## src/rtl/alu_share_arbiter.sv

```systemverilog
// Two-requester round-robin arbiter sharing one 4-bit, six-function ALU.
// Winner's operands are latched; result is registered with a per-requester done pulse.
module alu_share_arbiter (
    input  logic       Clock,
    input  logic       Reset,
    input  logic       Req0,
    input  logic       Req1,
    input  logic [3:0] A0,
    input  logic [3:0] B0,
    input  logic [3:0] A1,
    input  logic [3:0] B1,
    input  logic [2:0] F0,
    input  logic [2:0] F1,
    output logic [7:0] Result,
    output logic       Done0,
    output logic       Done1,
    output logic       Grant,
    output logic       Busy,
    output logic [7:0] OpCount
);

    typedef enum logic [1:0] {
        IDLE = 2'd0,
        EXEC = 2'd1,
        RESP = 2'd2
    } state_t;

    state_t     state_q, state_d;
    logic [3:0] a_q, a_d;
    logic [3:0] b_q, b_d;
    logic [2:0] f_q, f_d;
    logic       grant_q, grant_d;
    logic       ptr_q, ptr_d;
    logic [7:0] result_q, result_d;
    logic       done0_q, done0_d;
    logic       done1_q, done1_d;
    logic [7:0] opcount_q, opcount_d;
    logic [7:0] alu_y;
    logic [4:0] sum;
    logic       win;

    assign sum = {1'b0, a_q} + {1'b0, b_q};

    always_comb begin
        alu_y = 8'h00;
        case (f_q)
            3'b000,
            3'b001:  alu_y = {3'b000, sum};
            3'b010:  alu_y = {{4{b_q[3]}}, b_q};
            3'b011:  alu_y = {7'b0, |{a_q, b_q}};
            3'b100:  alu_y = {7'b0, &{a_q, b_q}};
            3'b101:  alu_y = {a_q, b_q};
            default: alu_y = 8'h00;
        endcase
    end

    // Sole requester wins; on contention the pointer decides.
    assign win = (Req0 & Req1) ? ptr_q : Req1;

    always_comb begin
        state_d   = state_q;
        a_d       = a_q;
        b_d       = b_q;
        f_d       = f_q;
        grant_d   = grant_q;
        ptr_d     = ptr_q;
        result_d  = result_q;
        opcount_d = opcount_q;
        done0_d   = 1'b0;
        done1_d   = 1'b0;
        case (state_q)
            IDLE: begin
                if (Req0 | Req1) begin
                    grant_d = win;
                    a_d     = win ? A1 : A0;
                    b_d     = win ? B1 : B0;
                    f_d     = win ? F1 : F0;
                    state_d = EXEC;
                end
            end
            EXEC: begin
                result_d = alu_y;
                done0_d  = ~grant_q;
                done1_d  = grant_q;
                state_d  = RESP;
            end
            RESP: begin
                opcount_d = opcount_q + 8'd1;
                ptr_d     = ~grant_q;
                state_d   = IDLE;
            end
            default: state_d = IDLE;
        endcase
    end

    always_ff @(posedge Clock) begin
        if (Reset) begin
            state_q   <= IDLE;
            a_q       <= 4'h0;
            b_q       <= 4'h0;
            f_q       <= 3'b000;
            grant_q   <= 1'b0;
            ptr_q     <= 1'b0;
            result_q  <= 8'h00;
            done0_q   <= 1'b0;
            done1_q   <= 1'b0;
            opcount_q <= 8'h00;
        end else begin
            state_q   <= state_d;
            a_q       <= a_d;
            b_q       <= b_d;
            f_q       <= f_d;
            grant_q   <= grant_d;
            ptr_q     <= ptr_d;
            result_q  <= result_d;
            done0_q   <= done0_d;
            done1_q   <= done1_d;
            opcount_q <= opcount_d;
        end
    end

    assign Result  = result_q;
    assign Done0   = done0_q;
    assign Done1   = done1_q;
    assign Grant   = grant_q;
    assign Busy    = (state_q != IDLE);
    assign OpCount = opcount_q;

endmodule

```

## config.mk

```make
export PLATFORM = ihp-sg13g2
export DESIGN_NAME = alu_share_arbiter
export DESIGN_NICKNAME = d
export VERILOG_FILES = /design/src/rtl/alu_share_arbiter.sv
export SDC_FILE = /design/constraint.sdc
export NUM_CORES = 1
export LEC_CHECK = 0
export ABC_CLOCK_PERIOD_IN_PS = 1100
export BUFFER_PORTS_ARGS = -buffer_cell sg13g2_buf_2
export CAP_MARGIN = 20
export CORE_MARGIN = 22
export CORE_UTILIZATION = 54
export CTS_CLUSTER_SIZE = 5
export DETAILED_ROUTE_END_ITERATION = 8
export PLACE_DENSITY_LB_ADDON = 0.15
export SLEW_MARGIN = 10
export SYNTH_ARGS = -nofsm -noshare
export SYNTH_HDL_FRONTEND = slang
export SYNTH_SLANG_ARGS = --single-unit
export TNS_END_PERCENT = 1
```

## constraint.sdc

```tcl
create_clock -name Clock -period 1.1 [get_ports Clock]
set_clock_uncertainty 0.05 [all_clocks]
set_input_delay 0.055 -clock Clock [delete_from_list [all_inputs] [get_ports Clock]]
set_output_delay 0.055 -clock Clock [all_outputs]
set_load 0.02 [all_outputs]
```

==> results of run 1 <==
## final cells by class
| cell class | count | area, µm² |
|---|---|---|
| multi-input cells | 154 | 1530 |
| clock buffers | 9 | 131 |
| clock inverters | 7 | 38.1 |
| inverters | 5 | 27.2 |
| fillers | 304 | 1640 |
| flip-flops and latches | 33 | 1620 |
| tie cells | 33 | 240 |
| repair buffers | 66 | 610 |
## power by group through the flow
stage / combinational, mW / clock, mW / sequential (mW)
floorplan: 0.246 / 0 / 1.81
global placement: 0.391 / 0 / 1.80
detailed placement: 0.398 / 0 / 1.80
CTS: 0.402 / 0.639 / 1.79
global route: 0.451 / 0.695 / 1.80
finish: 0.409 / 0.619 / 1.79
## layout by cell type, fill, tap and decap left out, types with 5 or more instances in the layout
cell | netlist | final
nor2b_1 | 5 | 5
xor2_1 | 6 | 6
nor4_1 | 5 | 5
dfrbpq_1 | 33 | 30
xnor2_1 | 5 | 5
buf_4 | 0 | 10
inv_1 | 5 | 12
buf_2 | 2 | 45
nor2_1 | 39 | 38
o21ai_1 | 15 | 15
nand2_1 | 12 | 12
and2_1 | 5 | 5
nor3_1 | 16 | 16
mux2_1 | 12 | 12
tiehi | 1 | 33
buf_1 | 7 | 17
a21oi_1 | 14 | 13
## through the flow
step	setup TNS, ns	power, mW
floorplan	0	2.05
global placement	0	2.19
detailed placement	0	2.20
CTS	0	2.83
global route	-0.00888	2.94
finish	0	2.82
## sequential cells by signal, indices dropped and copies added (netlist names)
name	flops
Done0	1
Done1	1
Grant	1
OpCount	8
Result	8
a_q	4
b_q	4
f_q	3
ptr_q	1
state_q	2
## kinds of logic after synthesis
family / count (synthesis) / synth area share (%)
buffers and inverters: 14 / 2.96
multiplexers: 12 / 6.71
flip-flops: 33 / 49.8
XOR/XNOR: 11 / 4.92
other: 1 / 0.224
AO/OA/AOI/OAI: 36 / 10.8
AND/OR/NAND/NOR: 95 / 24.5
## synthesized netlist by cell type
cell,instances
nor2_1,39
dfrbpq_1,33
nor3_1,16
o21ai_1,15
a21oi_1,14
mux2_1,12
nand2_1,12
buf_1,7
xor2_1,6
and2_1,5
inv_1,5
nor2b_1,5
nor4_1,5
xnor2_1,5
nand3_1,4
a21o_1,3
a221oi_1,2
a22oi_1,2
buf_2,2
nand2b_1,2
or2_1,2
and4_2,1
nand3b_1,1
nand4_1,1
nor2b_2,1
or2_2,1
tiehi,1
## repair_timing
item / 4_1_cts / 5_1_grt
gates cloned: 0 / 0
gates resized for setup: 0 / 5
endpoints found under the setup margin: 1 / 7
pin swaps: 1 / 2
hold buffers: 1 / 0
setup buffers: 0 / 1
endpoints found under the hold margin: 3 / 0
## critical path, delay by kind of cell (launching register included)
| family | cells | cell delay (ns) |
|---|---|---|
| AOI/OAI and AO/OA | 3 | 0.40 |
| DFF | 1 | 0.22 |
| and+or+nand+nor | 1 | 0.13 |
| muxes | 1 | 0.13 |
## worst paths after layout
| path | slack, ns | endpoint | from |
|---|---|---|---|
| worst max-delay path | 0.04 | Result[3] | b_q[1] |
| worst min-delay path | 0.07 | f_q[1] | F1[1] |
| worst max register to register | 0.04 | Result[3] | b_q[1] |
| worst min register to register | 0.27 | Done0 | Grant |
## layer usage
layer | track usage (%) | up-vias
Metal1 | - | 893
Metal2 | 17.1 | 705
Metal3 | 9.09 | 35
Metal4 | 0 | 2
Metal5 | 0 | -
==> impl_metrics.csv, run 1 <==
group,metric,value,unit
clock_network,cts_htree_levels,3,
critical_path,critPathRequiredTime,1.15,ns
power_and_ir_drop,power.density,670,mW/mm²
placement,placed_area,0.00400,mm²
routing,dr.first_iter.drc_count,78,
timing,slew_headroom,90.5,%
finish,drive_gt1_share,21.2,%
timing,setup_viol,0,
placement,port_buffers,45,
power_and_ir_drop,vdd_drop_max,4210,µV
floorplan,num_rows,20,
routing,metal4_length,149,µm
finish,area_delta_synth_final,29.5,%
placement,place_ws,0.0108,ns
floorplan,die-area,0.0148,mm²
critical_path,crit_fanout,8,
floorplan,start_util,55.6,%
global_route,grt_usage,6.27,%
timing,slew_violations,0,
clock_network,cts_made_buffers,9,
synthesis,yosys-top-cells-area,"dfrbpq_1 (50%), nor2_1 (8.7%), mux2_1 (6.7%)",
timing,rsz0062_at_grt,"yes",
timing,fmaxAchievable,947,MHz
routing,wl,6280,µm
power_and_ir_drop,switching_power,575,µW
placement,dp_hpwl,4940,µm
critical_path,reg2reg_depth,5,
floorplan,die_y,122,µm
synthesis,ys_ff_latch,33,
timing,worst_slew_pin_slew,0.238,ns
power_and_ir_drop,power.leakage,120,nW
synthesis,ys_seq_area_share,49.8,%
global_route,grt_pass1_vias,1633,
placement,place_inst,289,
clock_network,clk_root_buffer_cell,"buf_4",
finish,diodes,0,
flow_run,cap_violations,0,
critical_path,worstSetupStartpointType,"flip-flop",
global_route,antenna_found_initial,0,
hold_path,hold_depth,4,
critical_path,cp.arrival,1.10,ns
critical_path,critical-path-max-stage-delay,0.22,ns
timing,fin_crit_sh,96.0,%
power_and_ir_drop,combPwrFrac,14.5,%
finish,instances_no_fill,307,
synthesis,synth_top_cell_by_area,"dfrbpq_1",
timing,hold_violations,0,
critical_path,path_class,"flip-flop to flip-flop",
routing,drt-pass1-iter-count,4,
routing,post-route-drc-count,0,
power_and_ir_drop,p_int,2.24,mW
floorplan,design.core.area,0.00584,mm²
clock_network,cts_max_path_buffers,2,
critical_path,critPathSlowestCell,"dfrbpq_2",
floorplan,die-width,122,µm
floorplan,ios,46,
finish,fin_nets,328,
clock_network,cts.sinks,33,
clock_network,cts_tree,"done",
routing,routed.top_layer,"Metal5",
clock_network,clk_latency,0.22,ns
timing,whs,0.0652,ns
synthesis,yosysUniqueCellTypes,27,
routing,metal2_length,3460,µm
synthesis,syn_area_per_cell,16.1,µm²
global_route,grt_max_degree,9,
routing,dr_wl_metal3,2670,µm
power_and_ir_drop,seqPwrFrac,63.5,%
timing,fin_ws,0.0441,ns
synthesis,synth_top_area_share,49.8,%
routing,wl_per_cell,20.5,µm
timing,fin_crit,1.06,ns
floorplan,num_tap_cells,0,
power_and_ir_drop,swShare,20.4,%
global_route,grt_pass1_wl,9800,µm
routing,antenna_left,0,
finish,fin_util,71.9,%
synthesis,yosys_warnings,1,
power_and_ir_drop,clkPwrFrac,22.0,%
critical_path,crit_chain,"or2_1 > a221oi_1 > o21ai_1 > mux2_1 > a21oi_1",
routing,route.vias.total,1635,
hold_path,hold_class,"input port to flip-flop",
clock_network,clk_pin_slew,0.04,ns
global_route,grt_overflow,0,
status,status,"completed",
critical_path,worst_setup_path_end_kind,"flip-flop",
timing,drv_fanout,0,
finish,design_area,0.00420,mm²
placement,gp_congestion,0.520,
routing,viasPerCell,5.33,
synthesis,syn_inst,202,
synthesis,netlist_area,0.00325,mm²
Note: power is estimated with default switching activity, not from simulation.
==> inputs of run 2 (changes only) <==
CORE_UTILIZATION = 55   (was 54)
CTS_BUF_LIST = sg13g2_buf_4 sg13g2_buf_8   (was unset)
==> run 2 against run 1 <==
First-iteration DRC count increased by 7.7%. Count of clock-buffer cells in the layout unchanged. Fmax increased by 2.0%. Non-clock buffer count increased by 1. Worst setup slack improved by 0.021 ns. Sequential share of layout area increased by 0.14 points. Utilization increased by 0.56 points. Hold slack improved by 0.0032 ns. Total power decreased by 0.76%. Via count decreased by 2.7%. Highest routed layer unchanged.
==> impl_metrics.csv, run 2 (synthesis gave the netlist of run 1 again) <==
group,metric,value,unit
global_route,grt_overflow,0,
timing,slew_headroom,91.0,%
global_route,grt_max_degree,9,
timing,finalSetupTns,0,ns
floorplan,ios,46,
clock_network,cts_made_buffers,9,
placement,dp_hpwl,4970,µm
power_and_ir_drop,power.leakage,117,nW
timing,fin_crit_sh,94.1,%
floorplan,num_tap_cells,0,
timing,worst_slew_pin_slew,0.226,ns
clock_network,cts_tree,"done",
floorplan,num_rows,20,
floorplan,start_util,56.3,%
global_route,grt_pass1_wl,10100,µm
critical_path,critPathLaunch,"state_q[1]",
timing,fin_crit,1.04,ns
clock_network,clk_root_buffer_cell,"buf_4",
critical_path,cp.arrival,1.08,ns
clock_network,cts.sinks,33,
routing,metal2_length,3360,µm
critical_path,crit_cells,5,
critical_path,endpoint,"OpCount[7]",
routing,dr.first_iter.drc_count,84,
power_and_ir_drop,power.density,668,mW/mm²
timing,setup_viol,0,
timing,fmaxAchievable,966,MHz
global_route,grt_usage,6.32,%
critical_path,crit_chain,"nor2b_2 > and4_2 > nand4_1 > xor2_1 > nor2_1",
critical_path,critPathSlowestCell,"dfrbpq_1",
clock_network,cts_max_path_buffers,2,
critical_path,worstSetupStartpointType,"flip-flop",
routing,wl,6260,µm
status,status,"completed",
routing,dr_wl_metal3,2660,µm
timing,whs,0.0684,ns
clock_network,clk_latency,0.22,ns
global_route,grt_pass1_vias,1700,
critical_path,r2r_slack,0.06,ns
hold_path,hold_class,"input port to flip-flop",
floorplan,die-area,0.0146,mm²
placement,port_buffers,45,
critical_path,reg2reg_depth,5,
flow_run,cap_violations,0,
global_route,antenna_found_initial,0,
routing,route.vias.total,1591,
critical_path,critPathRequiredTime,1.15,ns
timing,rsz0062_at_grt,"no",
floorplan,design.core.area,0.00577,mm²
timing,hold_violations,0,
timing,fin_ws,0.0650,ns
routing,viasPerCell,5.17,
critical_path,critical-path-max-stage-delay,0.21,ns
clock_network,cts_htree_levels,3,
floorplan,die_y,121,µm
critical_path,worst_setup_path_end_kind,"flip-flop",
routing,drt-pass1-iter-count,4,
placement,place_ws,0.0439,ns
power_and_ir_drop,vdd_drop_max,5930,µV
critical_path,crit_buf_inv,0,
routing,post-route-drc-count,0,
timing,slew_violations,0,
critical_path,crit_fanout,5,
finish,diodes,0,
placement,gp_congestion,0.514,
finish,area_delta_synth_final,28.8,%
finish,mostFrequentLayoutCells,"buf_2 (48), nor2_1 (36), tiehi (33)",
floorplan,die-width,121,µm
critical_path,path_delay_family,"simple AND/OR/NAND/NOR gates",
finish,drive_gt1_share,21.4,%
routing,metal4_length,225,µm
finish,fin_nets,329,
critical_path,worstReg2RegEnd,"OpCount[7]",
critical_path,reg2reg_from,"state_q[1]",
timing,drv_fanout,0,
routing,wl_per_cell,20.3,µm
routing,antenna_left,0,
finish,final_common_cell,"buf_2",
clock_network,clk_pin_slew,0.04,ns
critical_path,path_class,"flip-flop to flip-flop",
==> run 2: cell count changes in the layout (fill, tap and decap cells not counted), sizes merged <==
cell,before,now
buf,74,75
==> run 2: worst min-delay path, delay by kind of cell <==
family	cells	cell delay, ns
muxes	1	0.10
buffers and inverters	1	0.06
and+or+nand+nor	2	0.09
==> run 2: worst min-delay path by stage <==
stage | start | endpoint | slack (ns) | cells after the start
after global placement | Reset | Grant | 0.20 | 2
after global routing | B1[2] | b_q[2] | 0.06 | 4
final | B0[2] | b_q[2] | 0.07 | 4
after floorplan | Reset | f_q[0] | 0.20 | 2
after detailed placement | Reset | Grant | 0.21 | 2
after CTS | B1[2] | b_q[2] | 0.06 | 4
==> run 2: layout make-up <==
| type | instances | area (µm²) |
|---|---|---|
| Sequential cell | 33 | 1620 |
| Fill cell | 294 | 1590 |
| Multi-Input combinational cell | 154 | 1540 |
| Timing Repair Buffer | 67 | 590 |
| Tie cell | 33 | 240 |
| Clock buffer | 9 | 131 |
| Clock inverter | 7 | 38.1 |
| Inverter | 5 | 27.2 |
==> run 2: through the flow <==
stage | util [%] | instances | power, mW | instance area, µm²
3_3_place_gp | 68.6 | 288 | 2.18 | 3960
6_report | 72.5 | 308 | 2.79 | 4180
3_5_place_dp | 68.6 | 288 | 2.19 | 3960
5_1_grt | 72.5 | 308 | 2.91 | 4180
2_1_floorplan | - | 234 | 2.05 | 3480
4_1_cts | 71.9 | 305 | 2.80 | 4150
==> run 2: report_power, final <==
group / internal [mW] / switching [mW]
clock: 0.318 / 0.291
combinational: 0.183 / 0.217
sequential: 1.73 / 0.0550
==> run 2: layer usage <==
layer	share of wire (%)	track usage, %	vias up
Metal5	0.18	0	-
Metal4	3.6	0.436	2
Metal3	42	9.66	34
Metal2	54	16.1	660
Metal1	-	-	895
==> run 2: timing repair <==
action / in CTS / in global routing
endpoints found under the setup margin: 0 / 7
hold buffers: 1 / 0
hold endpoints to repair: 6 / 0
resized for setup: 0 / 5
setup buffers: 0 / 3
